**src/rtl/io_map_pkg.sv**
```systemverilog
// ---------------------------------------------------------------------------
// io_map_pkg
//   Shared IO address map for the memory-mapped IO port. The memory stage and
//   the firmware headers take device positions from here, so the decode in
//   io_responder and software stay in step.
//
//   Contents:
//     DEV_*               one-hot select bit index of each device within the
//                         word-address field (select bit k = byte addr bit 2+k)
//     IO_BASE_BIT         byte-address bit that routes an access to the IO port
//     UART_STAT_BUSY_BIT  bit position of "busy" in the UART status word
//     calc_baud_div()     clock cycles per UART bit, truncated
//     uart_state_e        transmitter FSM states
// ---------------------------------------------------------------------------
package io_map_pkg;

    localparam int NUM_DEVS      = 5;
    localparam int DEV_LEDS      = 0;
    localparam int DEV_UART_DATA = 1;
    localparam int DEV_UART_STAT = 2;
    localparam int DEV_CYC_LO    = 3;
    localparam int DEV_CYC_HI    = 4;

    // Lowest byte-address bit used for device select (word addressing).
    localparam int SEL_LSB = 2;

    localparam int IO_BASE_BIT        = 22;
    localparam int UART_STAT_BUSY_BIT = 0;

    function automatic int calc_baud_div(input int clk_freq_hz, input int baud);
        return clk_freq_hz / baud;
    endfunction

    typedef enum logic [1:0] {
        UART_IDLE  = 2'd0,
        UART_START = 2'd1,
        UART_DATA  = 2'd2,
        UART_STOP  = 2'd3
    } uart_state_e;

endpackage

```
**src/rtl/io_responder_uart_tx.sv**
```systemverilog
// ---------------------------------------------------------------------------
// uart_tx
//   8N1 transmitter, LSB first. One bit period is BAUD_DIV clock cycles, so a
//   complete frame (start + 8 data + stop) occupies 10*BAUD_DIV cycles.
//
//   Ports:
//     clk_i     core clock
//     reset_i   synchronous active-high reset; aborts any frame in flight
//     start_i   request to send data_i; only honoured while idle
//     data_i    byte to send
//     busy_o    registered, high from the cycle after an accepted start until
//               the last stop-bit cycle inclusive
//     tx_o      registered serial line, idles high
// ---------------------------------------------------------------------------
module uart_tx
    import io_map_pkg::*;
#(
    parameter int BAUD_DIV = 434
) (
    input  logic       clk_i,
    input  logic       reset_i,
    input  logic       start_i,
    input  logic [7:0] data_i,
    output logic       busy_o,
    output logic       tx_o
);

    // A one-cycle bit period still needs a 1-bit counter to exist.
    localparam int CNT_W = (BAUD_DIV > 1) ? $clog2(BAUD_DIV) : 1;
    localparam logic [CNT_W-1:0] CNT_MAX = CNT_W'(BAUD_DIV - 1);

    uart_state_e      state_q;
    logic [CNT_W-1:0] cnt_q;
    logic [7:0]       shift_q;
    logic [2:0]       bit_q;
    logic             tx_q;
    logic             busy_q;

    // Outputs are registered alongside the state so that tx and busy change
    // on exactly the same edge as the state they describe.
    always_ff @(posedge clk_i) begin
        if (reset_i) begin
            state_q <= UART_IDLE;
            cnt_q   <= '0;
            shift_q <= '0;
            bit_q   <= '0;
            tx_q    <= 1'b1;
            busy_q  <= 1'b0;
        end else begin
            case (state_q)
                UART_IDLE: begin
                    if (start_i) begin
                        state_q <= UART_START;
                        cnt_q   <= '0;
                        shift_q <= data_i;
                        tx_q    <= 1'b0;
                        busy_q  <= 1'b1;
                    end
                end
                UART_START: begin
                    if (cnt_q == CNT_MAX) begin
                        state_q <= UART_DATA;
                        cnt_q   <= '0;
                        bit_q   <= '0;
                        tx_q    <= shift_q[0];
                    end else begin
                        cnt_q <= cnt_q + 1'b1;
                    end
                end
                UART_DATA: begin
                    if (cnt_q == CNT_MAX) begin
                        cnt_q <= '0;
                        if (bit_q == 3'd7) begin
                            state_q <= UART_STOP;
                            tx_q    <= 1'b1;
                        end else begin
                            bit_q   <= bit_q + 1'b1;
                            shift_q <= {1'b0, shift_q[7:1]};
                            // Next bit is what shift_q[0] becomes after the shift.
                            tx_q    <= shift_q[1];
                        end
                    end else begin
                        cnt_q <= cnt_q + 1'b1;
                    end
                end
                UART_STOP: begin
                    if (cnt_q == CNT_MAX) begin
                        state_q <= UART_IDLE;
                        cnt_q   <= '0;
                        busy_q  <= 1'b0;
                    end else begin
                        cnt_q <= cnt_q + 1'b1;
                    end
                end
                default: begin
                    state_q <= UART_IDLE;
                    cnt_q   <= '0;
                    tx_q    <= 1'b1;
                    busy_q  <= 1'b0;
                end
            endcase
        end
    end

    assign busy_o = busy_q;
    assign tx_o   = tx_q;

endmodule

```
**src/rtl/io_responder.sv**
```systemverilog
// ---------------------------------------------------------------------------
// io_responder
//   Far end of the memory stage's IO port. Address bits [6:2] are a one-hot
//   device select (all other address bits ignored, so the map mirrors). Reads
//   are combinational; writes commit on the edge ending the strobe cycle.
//
//   Devices: LED register (RW), UART data (W), UART status (R, bit0 busy),
//            64-bit free-running cycle counter low/high words (R).
//
//   Ports:
//     clk_i          core clock
//     reset_i        synchronous active-high reset
//     IO_memAddr_i   byte address of the access
//     IO_memWData_i  store data, full word
//     IO_memWr_i     single-cycle write strobe
//     IO_memRData_o  read data for IO_memAddr_i, same cycle
//     leds_o         LED register
//     uart_tx_o      UART serial line, idles high
// ---------------------------------------------------------------------------
module io_responder
    import io_map_pkg::*;
#(
    parameter int CLK_FREQ_HZ = 50_000_000,
    parameter int BAUD        = 115200,
    parameter int NUM_LEDS    = 8
) (
    input  logic                clk_i,
    input  logic                reset_i,
    input  logic [31:0]         IO_memAddr_i,
    input  logic [31:0]         IO_memWData_i,
    input  logic                IO_memWr_i,
    output logic [31:0]         IO_memRData_o,
    output logic [NUM_LEDS-1:0] leds_o,
    output logic                uart_tx_o
);

    localparam int BAUD_DIV = calc_baud_div(CLK_FREQ_HZ, BAUD);

    logic [NUM_DEVS-1:0] sel;
    logic [NUM_LEDS-1:0] leds_q;
    logic [63:0]         cyc_q;
    logic                uart_busy;
    logic                uart_start;
    logic                unused_ok;

    assign sel = IO_memAddr_i[SEL_LSB +: NUM_DEVS];

    // Address bits outside the select field are intentionally don't-care.
    assign unused_ok = ^{IO_memAddr_i[31:SEL_LSB+NUM_DEVS], IO_memAddr_i[SEL_LSB-1:0],
                         IO_memWData_i};

    // Writes while the transmitter is busy are simply dropped.
    assign uart_start = IO_memWr_i & sel[DEV_UART_DATA] & ~uart_busy;

    always_ff @(posedge clk_i) begin
        if (reset_i) begin
            leds_q <= '0;
            cyc_q  <= '0;
        end else begin
            if (IO_memWr_i && sel[DEV_LEDS])
                leds_q <= IO_memWData_i[NUM_LEDS-1:0];
            cyc_q <= cyc_q + 64'd1;
        end
    end

    uart_tx #(
        .BAUD_DIV (BAUD_DIV)
    ) u_uart_tx (
        .clk_i   (clk_i),
        .reset_i (reset_i),
        .start_i (uart_start),
        .data_i  (IO_memWData_i[7:0]),
        .busy_o  (uart_busy),
        .tx_o    (uart_tx_o)
    );

    // Multiple select bits OR their devices together; no select reads 0.
    always_comb begin
        IO_memRData_o = '0;
        if (sel[DEV_LEDS])
            IO_memRData_o = IO_memRData_o | 32'(leds_q);
        if (sel[DEV_UART_STAT])
            IO_memRData_o[UART_STAT_BUSY_BIT] = IO_memRData_o[UART_STAT_BUSY_BIT] | uart_busy;
        if (sel[DEV_CYC_LO])
            IO_memRData_o = IO_memRData_o | cyc_q[31:0];
        if (sel[DEV_CYC_HI])
            IO_memRData_o = IO_memRData_o | cyc_q[63:32];
    end

    assign leds_o = leds_q;

endmodule

```
**config.mk**
```make
export PLATFORM = asap7
export DESIGN_NAME = io_responder
export DESIGN_NICKNAME = d
export VERILOG_FILES = /design/src/rtl/io_map_pkg.sv /design/src/rtl/io_responder_uart_tx.sv /design/src/rtl/io_responder.sv
export SDC_FILE = /design/constraint.sdc
export NUM_CORES = 1
export LEC_CHECK = 0
export ABC_AREA = 1
export BUFFER_PORTS_ARGS = -buffer_cell BUFx4_ASAP7_75t_R
export CAP_MARGIN = 40
export CORE_UTILIZATION = 40
export CORNER = BC
export CTS_CLUSTER_SIZE = 10
export DETAILED_ROUTE_END_ITERATION = 10
export PLACE_DENSITY = 0.61
export SLEW_MARGIN = 10
export SYNTH_ARGS = -nofsm -noshare
export SYNTH_HDL_FRONTEND = slang
export SYNTH_SLANG_ARGS = --single-unit
```
**constraint.sdc**
```tcl
# times in ps, capacitances in fF
create_clock -name clk_i -period 450 [get_ports clk_i]
set_input_delay 22.5 -clock clk_i [delete_from_list [all_inputs] [get_ports clk_i]]
set_output_delay 22.5 -clock clk_i [all_outputs]
set_load 10 [all_outputs]
```
==> impl_metrics.py, run 1 <==
metrics = {
    "finish": {
        "diodes": 0,
        "post-route-util_pct": 45.31,
        "stdcell_area_um2": 105.1,
        "instances_no_fill": 1017,
        "syn_to_final_growth_pct": 11.07,
        "drive_gt1_share_pct": 17.24,
        "finalNetCount": 967,
    },
    "sta": {
        "post-route-period-util_pct": 49.33,
        "skew_ps": 5.821,
        "setup_viol": 0,
        "finalHoldViolCount": 0,
        "relSlewSlack_pct": 57.13,
        "fin_hold_ws_ps": 6.285,
        "fmax_ghz": 4.505,
        "slew_viol_final": 0,
        "tightest_slew_ps": 137.2,
        "finalSetupTns_ps": 0,
        "fin_crit_ps": 222.0,
        "rsz0062_at_grt": "false",
    },
    "detailed_routing": {
        "via_count": 6653,
        "first_pass_iters": 4,
        "routedWlPerCell_um": 2.060,
        "drc": 0,
        "ant_nets": 0,
        "wirelength_mm": 2.095,
        "first_iter_violations": 93,
        "viasPerCell": 6.542,
    },
    "run_status": {
        "outcome": "complete, no violations",
    },
    "run": {
        "cap_violations": 0,
    },
    "grt": {
        "globalRouteTotalUtil_pct": 8.480,
        "grt_pass1_vias": 6280,
        "grt_pass1_wl_mm": 3.217,
        "grt_max_degree": 55,
        "globalRouteOverflowTotal": 0,
    },
    "die": {
        "rows": 56,
        "core-area_um2": 231.9,
        "die_h_um": 17.38,
        "dieArea_um2": 302.0,
        "ios": 108,
        "initial_core_util_pct": 40.79,
        "die_w_um": 17.38,
    },
    "clock_network": {
        "clk_latency_ps": 54,
        "cts_setup_buffers": 0,
        "htreeDepth": 3,
        "clockBufferDepth": 2,
        "numCtsBuffers": 9,
        "clkTransAtPathRegs_ps": 26,
        "cts.sinks": 96,
        "tritoncts": "done",
        "cts-root-buf": "BUFx4",
    },
    "yosys": {
        "synth_comb_area_leader": "simple AND/OR/NAND/NOR gates",
        "mappedNetlistArea_um2": 94.60,
        "postSynthCellCount": 845,
        "synth_fa_ha_area_share_pct": 0,
        "synth-compound-area-share_pct": 19.70,
        "ys_types": 31,
        "synth_top_area_share_pct": 29.59,
        "ys_ff_latch": 96,
        "syn_avg_cell_area_um2": 0.1119,
        "ys_seq_area_share_pct": 29.59,
        "yosys.area.top_type": "DFFHQNx1",
        "synthFlopType": "DFFHQNx1",
        "synth_warnings": 1,
        "synth_xor_xnor_area_share_pct": 0.3391,
        "syn_nets": 912,
        "synthArstFlopShare_pct": 0,
        "synth_area_leaders": "DFFHQNx1, NOR2x1, NAND2x1, INVx1, AOI21x1",
        "synth-simple-area-share_pct": 43.03,
    },
    "worst_setup_path": {
        "endpoint_kind": "primary output",
        "worstPathRequired_ps": 428,
        "path_max_fanout": 5,
        "cp.arrival_ps": 199,
        "worstSetupStartpointType": "flip-flop",
        "crit_type": "flip-flop to primary output",
    },
    "power": {
        "power_density_nw_per_um2": 8128,
        "peakVddDrop_mv": 2.398,
        "leakage_nw": 58.87,
    },
    "worst_hold_path": {
        "hp-class": "primary input to flip-flop",
    },
    "place": {
        "port_buffers": 56,
        "place.detailed.hpwl_mm": 1.657,
        "post_dp_cell_area_um2": 101.9,
        "place_inst": 993,
        "gp_congestion": 0.5879,
    },
}
-- logic make-up (layout without fill, tap and decap cells) --
family / after synthesis / after routing
buffers and inverters: 138 / 198
xor gates and xnor gates: 2 / 2
AOI/OAI and AO/OA: 168 / 168
DFF: 96 / 96
and+or+nand+nor: 441 / 441
-- synth_stat cells (3+ instances only) --
| master | number |
|---|---|
| NOR2x1 | 212 |
| NAND2x1 | 148 |
| INVx1 | 114 |
| DFFHQNx1 | 96 |
| AO21x1 | 46 |
| AOI21x1 | 39 |
| AO22x1 | 27 |
| AND2x2 | 25 |
| AND3x1 | 22 |
| OA21x2 | 19 |
| OAI21x1 | 19 |
| BUFx2 | 16 |
| NAND3x1 | 12 |
| OA211x2 | 9 |
| NOR2x2 | 8 |
| NAND2x2 | 6 |
| AO221x1 | 5 |
| NOR3x1 | 3 |
-- critical path, stage by stage (launching register included) --
cell,delay (ps)
DFFHQNx1,48
INVx1,24
AO22x1,27
AO221x1,22
BUFx4,26
-- state kept, by name, indices dropped and copies added (netlist names) --
name and count:
u_uart_tx.tx_o 1, u_uart_tx.cnt_q 9, u_uart_tx.state_q 2, u_uart_tx.shift_q 8
u_uart_tx.busy_o 1, cyc_q 64, leds_o 8, u_uart_tx.bit_q 3
-- power by group --
group	total (mW)	internal (mW)	switching [mW]
combinational	0.268	0.106	0.162
clock	0.204	0.0651	0.139
sequential	0.382	0.359	0.0232
total	0.854	0.530	0.324
-- stage by stage --
step / setup slack [ps] / power, mW
6_report: 228.0 / 0.8539
5_1_grt: 218.7 / 0.8791
4_1_cts: 225.9 / 0.8587
3_5_place_dp: 238.6 / 0.6624
3_3_place_gp: 239.0 / 0.6621
2_1_floorplan: 261.9 / 0.6445
-- layout by cell type (no fill, tap or decap), types with 22 or more instances in the layout --
cell / n
AND2x2: 25
AND3x1: 22
AO21x1: 46
AO22x1: 27
AOI21x1: 39
BUFx4: 65
DFFHQNx1: 96
INVx1: 114
NAND2x1: 148
NOR2x1: 212
-- path summary, 6_finish.rpt --
| kind | from | end | slack [ps] | cells past startpoint |
|---|---|---|---|---|
| worst max-delay path | cyc_q[32]$_SDFF_PP0_ | IO_memRData_o[0] | 228 | 4 |
| worst min-delay path | IO_memWData_i[2] | leds_o[2]$_SDFFE_PP0P_ | 6 | 3 |
| worst max register to register | cyc_q[0]$_SDFF_PP0_ | cyc_q[59]$_SDFF_PP0_ | 235 | 7 |
| worst min register to register | u_uart_tx.bit_q[2]$_SDFFE_PP0P_ | u_uart_tx.bit_q[2]$_SDFFE_PP0P_ | 37 | 1 |
-- per-layer routing --
metal | up-vias | GRT usage [%] | wire length, um
M1 | 2771 | - | -
M2 | 3571 | 18.91 | 820
M3 | 251 | 18.19 | 1087
M4 | 60 | 1.725 | 122
M5 | 0 | 2.094 | 65
M6 | 0 | 0 | 0
M7 | - | 0 | 0
-- area by class of cell --
type	count	area, um2
Fill cell	1281	126.8
Multi-Input combinational cell	611	59.66
Sequential cell	96	27.99
Timing Repair Buffer	65	6.386
Inverter	117	5.190
Tap cell	112	3.266
Clock inverter	7	1.648
Clock buffer	9	0.9185
-- repair_timing --
item	CTS	global route
hold endpoints to repair	9	0
resized for setup	0	0
hold buffers	8	0
Power figures use the tool's default switching activity.
==> run 2: changes to the inputs <==
PLACE_DENSITY = 0.63   (was 0.61)
clock period = 190 ps   (was 450 ps; I/O delays follow)
==> run 2 against run 1 <==
  * Flip-flop and latch count unchanged
  * Sequential share of layout area decreased by 2.1 points
  * Hold slack got worse by 4.4 ps
  * Cell area increased by 8.7%
  * First-iteration DRC count decreased by 25%
  * Critical path depth increased by 5
  * Die area unchanged
  * Non-clock buffer count increased by 98
  * Routed wire length increased by 4.4%
  * Critical path type is now flip-flop to flip-flop
  * Largest cell class unchanged
==> impl_metrics.py, run 2 (synthesis gave the netlist of run 1 again) <==
metrics = {
    "detailed_routing": {
        "wirelength_mm": 2.188,
        "viasPerCell": 6.371,
        "first_pass_iters": 4,
        "via_count": 7104,
        "drc": 0,
        "first_iter_violations": 70,
        "ant_nets": 0,
        "routedWlPerCell_um": 1.962,
    },
    "sta": {
        "post-route-period-util_pct": 99.51,
        "rsz0062_at_grt": "true",
        "setup_slack_ps": 0.9308,
        "slew_viol_final": 0,
        "relSlewSlack_pct": 67.51,
        "fin_crit_ps": 189.1,
        "fmax_ghz": 5.289,
        "skew_ps": 5.547,
        "setup_viol": 0,
        "tightest_slew_ps": 104.0,
        "finalHoldViolCount": 0,
    },
    "finish": {
        "stdcell_area_um2": 114.2,
        "drive_gt1_share_pct": 26.62,
        "finalNetCount": 1065,
        "top_register": "cyc_q",
        "reg.largest.list": "cyc_q x64, u_uart_tx.cnt_q x9",
        "syn_to_final_growth_pct": 20.72,
        "final_cell_mix": "NOR2x1, NAND2x1, INVx1, DFFHQNx1, BUFx3",
        "instances_no_fill": 1115,
        "largest_reg_flops": 64,
        "layout_commonest_cell": "NOR2x1",
        "diodes": 0,
        "post-route-util_pct": 49.25,
    },
    "power": {
        "power_density_nw_per_um2": 18100,
        "leakage_nw": 71.75,
        "peakVddDrop_mv": 5.512,
    },
    "clock_network": {
        "clk_latency_ps": 53,
        "htreeDepth": 3,
        "cts-root-buf": "BUFx4",
        "clkTransAtPathRegs_ps": 27,
        "numCtsBuffers": 9,
        "clockBufferDepth": 2,
        "tritoncts": "done",
        "cts.sinks": 96,
    },
    "place": {
        "place.detailed.hpwl_mm": 1.729,
        "place_inst": 1059,
        "gp_congestion": 0.5908,
        "port_buffers": 56,
        "dp_slack_ps": 1.246,
        "post_dp_cell_area_um2": 107.8,
    },
    "grt": {
        "grtUsagem4_pct": 2.141,
        "grt_pass1_vias": 6571,
        "grt_pass1_wl_mm": 3.343,
        "grt_use_m3_pct": 18.92,
        "globalRouteOverflowTotal": 0,
        "globalRouteTotalUtil_pct": 8.801,
        "m2_usage_pct": 20.04,
        "grt-busiest-layer": "M2",
        "grt_max_degree": 44,
    },
    "worst_hold_path": {
        "hp-class": "primary input to flip-flop",
    },
    "worst_setup_path": {
        "crit_slowest_cell": "DFFHQNx1",
        "worstSetupStartpointType": "flip-flop",
        "max_stage_delay_ps": 50,
        "cp.arrival_ps": 232,
        "worstPathRequired_ps": 233,
        "crit_type": "flip-flop to flip-flop",
        "path_max_fanout": 3,
        "endpoint_kind": "flip-flop",
        "cpMostUsedCell": "NOR2x1",
        "critical_path.cell_chain": "BUFx3 -> NOR2x1 -> NAND2x1 -> NOR2x1 -> NAND2x1 -> NOR2x1 -> NAND2x1 -> OAI21x1 -> NOR2x1",
    },
    "die": {
        "die_w_um": 17.38,
        "core-area_um2": 231.9,
        "dieArea_um2": 302.0,
        "initial_core_util_pct": 40.79,
        "die_h_um": 17.38,
        "ios": 108,
        "rows": 56,
    },
    "run_status": {
        "outcome": "complete, no violations",
    },
    "run": {
        "cap_violations": 0,
    },
}
[run 2: worst paths after layout]
check / cells after the start / slack (ps) / from / to
hold reg to reg: 1 / 37 / u_uart_tx.bit_q[2]$_SDFFE_PP0P_ / u_uart_tx.bit_q[2]$_SDFFE_PP0P_
setup / recovery: 9 / 0.9 / cyc_q[37]$_SDFF_PP0_ / cyc_q[63]$_SDFF_PP0_
hold / removal: 5 / 2 / IO_memWData_i[1] / u_uart_tx.shift_q[1]$_SDFFE_PP0P_
setup reg to reg: 9 / 0.9 / cyc_q[37]$_SDFF_PP0_ / cyc_q[63]$_SDFF_PP0_
[run 2: per-layer routing]
| layer | share of wire (%) | up-vias | wire (um) |
|---|---|---|---|
| M7 | 0 | - | 0 |
| M2 | 40 | 3807 | 873 |
| M4 | 7.1 | 44 | 155 |
| M5 | 1.7 | 0 | 38 |
| M1 | - | 2967 | - |
| M3 | 51 | 286 | 1121 |
| M6 | 0 | 0 | 0 |
[run 2: cell type report]
| type | instances | area (um2) |
|---|---|---|
| timing repair buffer | 163 | 15.10 |
| tap | 112 | 3.266 |
| clock buffer | 9 | 0.9185 |
| fill | 1294 | 117.7 |
| inverter | 117 | 5.249 |
| sequential | 96 | 28.02 |
| multi-input combinational | 611 | 60.03 |
| clock inverter | 7 | 1.604 |
[run 2: repair_timing]
item | 4_1_cts | 5_1_grt
endpoints found under the setup margin | 8 | 36
pin swaps | 0 | 22
endpoints found under the hold margin | 35 | 1
setup buffers | 5 | 18
hold buffers | 18 | 1
resized for setup | 7 | 16
[run 2: where the power goes]
group	leakage, nW	switching (mW)	internal (mW)
logic	54.5	0.398	0.280
registers	15.8	0.0511	0.851
clock network	1.40	0.332	0.154
total	71.8	0.781	1.29
[run 2: critical path, delay by kind of cell, from the launching register on]
| kind | cells | cell delay (ps) |
|---|---|---|
| and+or+nand+nor | 7 | 99 |
| AOI/OAI and AO/OA | 1 | 10 |
| DFF | 1 | 50 |
| buffers and inverters | 1 | 19 |
[run 2: stage by stage]
step / power [mW] / TNS (ps) / hold WS [ps]
2_1_floorplan: 1.526 / 0 / 20.58
3_3_place_gp: 1.598 / 0 / 36.12
3_5_place_dp: 1.599 / 0 / 36.23
4_1_cts: 2.069 / -1.207 / 0.2578
5_1_grt: 2.126 / -57.97 / 0.3585
6_report: 2.067 / 0 / 1.892
==> run 3: changes to the inputs <==
PLACE_DENSITY = 0.61   (was 0.63)
clock period = 220 ps   (was 190 ps; I/O delays follow)
==> run 3 against run 2 <==
  * Hold slack gained 1.5 ps
  * Sequential power shrank 13%
  * Critical path depth decreased by 5
  * Clock-buffer cell count unchanged
  * Clock power shrank 13%
  * Total power decreased by 15%
  * Largest cell class unchanged
  * Largest power group unchanged
  * Highest routed layer unchanged
==> impl_metrics.py, run 3 (synthesis gave the netlist of run 1 again) <==
metrics = {
    "finish": {
        "largest_reg_flops": 64,
        "diodes": 0,
        "drive_gt1_share_pct": 18.50,
        "layout_commonest_cell": "NOR2x1",
        "final_cell_mix": "NOR2x1, NAND2x1, INVx1, DFFHQNx1, BUFx4",
        "syn_to_final_growth_pct": 12.62,
        "finalNetCount": 981,
        "reg.largest.list": "cyc_q x64, u_uart_tx.cnt_q x9",
        "post-route-util_pct": 45.94,
        "instances_no_fill": 1031,
        "top_register": "cyc_q",
    },
    "clock_network": {
        "cts_setup_buffers": 0,
        "clk_latency_ps": 53,
        "clkTransAtPathRegs_ps": 27,
        "numCtsBuffers": 9,
        "htreeDepth": 3,
        "cts.sinks": 96,
        "cts-root-buf": "BUFx4",
        "tritoncts": "done",
        "clockBufferDepth": 2,
        "cts_resized": 0,
    },
    "sta": {
        "finalSetupTns_ps": 0,
        "relSlewSlack_pct": 57.05,
        "setup_viol": 0,
        "finalHoldViolCount": 0,
        "fin_crit_ps": 211.3,
        "skew_ps": 4.884,
        "rsz0062_at_grt": "false",
        "post-route-period-util_pct": 96.04,
        "fmax_ghz": 4.733,
        "tightest_slew_ps": 137.4,
        "slew_viol_final": 0,
    },
    "detailed_routing": {
        "wl_m3_mm": 1.121,
        "wirelength_mm": 2.131,
        "routedWlPerCell_um": 2.067,
        "first_iter_violations": 140,
        "wl_m2_um": 843,
        "wl_m4_um": 116,
        "first_pass_iters": 4,
        "via_count": 6747,
        "viasPerCell": 6.544,
        "ant_nets": 0,
        "drc": 0,
    },
    "place": {
        "gp_congestion": 0.5910,
        "place.detailed.hpwl_mm": 1.697,
        "port_buffers": 56,
        "place_inst": 998,
    },
    "die": {
        "die_h_um": 17.38,
        "initial_core_util_pct": 40.79,
        "die_w_um": 17.38,
        "dieArea_um2": 302.0,
        "ios": 108,
        "core-area_um2": 231.9,
        "rows": 56,
    },
    "power": {
        "peakVddDrop_mv": 4.985,
        "power_density_nw_per_um2": 16540,
        "leakage_nw": 59.99,
        "total_power_mw": 1.763,
    },
    "worst_setup_path": {
        "critical_path.cell_chain": "INVx1 -> AO22x1 -> AO221x1 -> BUFx4",
        "cp.arrival_ps": 200,
        "worstSetupStartpointType": "flip-flop",
        "crit_type": "flip-flop to primary output",
        "crit_slowest_cell": "DFFHQNx1",
        "endpoint_kind": "primary output",
        "rrSetupSlack_ps": 12,
        "max_stage_delay_ps": 48,
        "cp_top_family": "buffers and inverters",
        "cp.buffers_inverters": 2,
        "path_max_fanout": 5,
        "worstPathRequired_ps": 209,
    },
    "grt": {
        "grt_pass1_wl_mm": 3.286,
        "grt_max_degree": 44,
        "grt_pass1_vias": 6499,
        "globalRouteOverflowTotal": 0,
        "globalRouteTotalUtil_pct": 8.687,
    },
    "run_status": {
        "outcome": "complete, no violations",
    },
    "run": {
        "cap_violations": 0,
    },
    "worst_hold_path": {
        "hp-class": "primary input to flip-flop",
    },
}
run 3: power by group:
part / internal (mW) / switching, mW / leakage (nW)
logic: 0.224 / 0.335 / 42.9
clock network: 0.134 / 0.287 / 1.40
registers: 0.734 / 0.0474 / 15.7
total: 1.09 / 0.670 / 60.0
run 3: timing repair:
item | in CTS | in global routing
endpoints found under the setup margin | 0 | 0
endpoints found under the hold margin | 19 | 0
hold buffers | 17 | 0
run 3: path summary, 6_finish.rpt:
kind	start	cells after the start	endpoint
min	IO_memWData_i[0]	5	u_uart_tx.shift_q[0]$_SDFFE_PP0P_
max	cyc_q[32]$_SDFF_PP0_	4	IO_memRData_o[0]
max reg2reg	cyc_q[1]$_SDFF_PP0_	8	cyc_q[37]$_SDFF_PP0_
min reg2reg	u_uart_tx.bit_q[2]$_SDFFE_PP0P_	1	u_uart_tx.bit_q[2]$_SDFFE_PP0P_
run 3: cell type report:
class / instances / area (um2)
clock buffers: 9 / 0.9185
well taps: 112 / 3.266
clock inverters: 7 / 1.910
repair buffers: 79 / 7.596
inverters: 117 / 5.190
fillers: 1310 / 125.3
multi-input cells: 611 / 59.66
flip-flops and latches: 96 / 27.99
run 3: per-stage QoR:
| step | hold WS [ps] | area, um2 | worst slack, ps |
|---|---|---|---|
| after floorplan | 22.08 | 94.60 | 31.86 |
| after global placement | 36.02 | 102.5 | 17.53 |
| after detailed placement | 36.14 | 102.5 | 16.23 |
| after CTS | 1.829 | 106.5 | 7.699 |
| after global routing | 1.535 | 106.5 | 0.2723 |
| final | 3.405 | 106.5 | 8.718 |
run 3: layer usage:
| layer | track usage, % | vias to the layer above | share of wire [%] |
|---|---|---|---|
| M1 | - | 2799 | - |
| M2 | 19.11 | 3667 | 40 |
| M3 | 18.96 | 220 | 53 |
| M4 | 2.154 | 61 | 5.4 |
| M5 | 1.611 | 0 | 2.4 |
| M6 | 0 | 0 | 0 |
| M7 | 0 | - | 0 |
run 3: worst min-delay path, delay by kind of cell:
kind,cells,cell delay (ps)
buffers and inverters,2,28
AND/OR/NAND/NOR,1,7
AO/OA/AOI/OAI,2,24
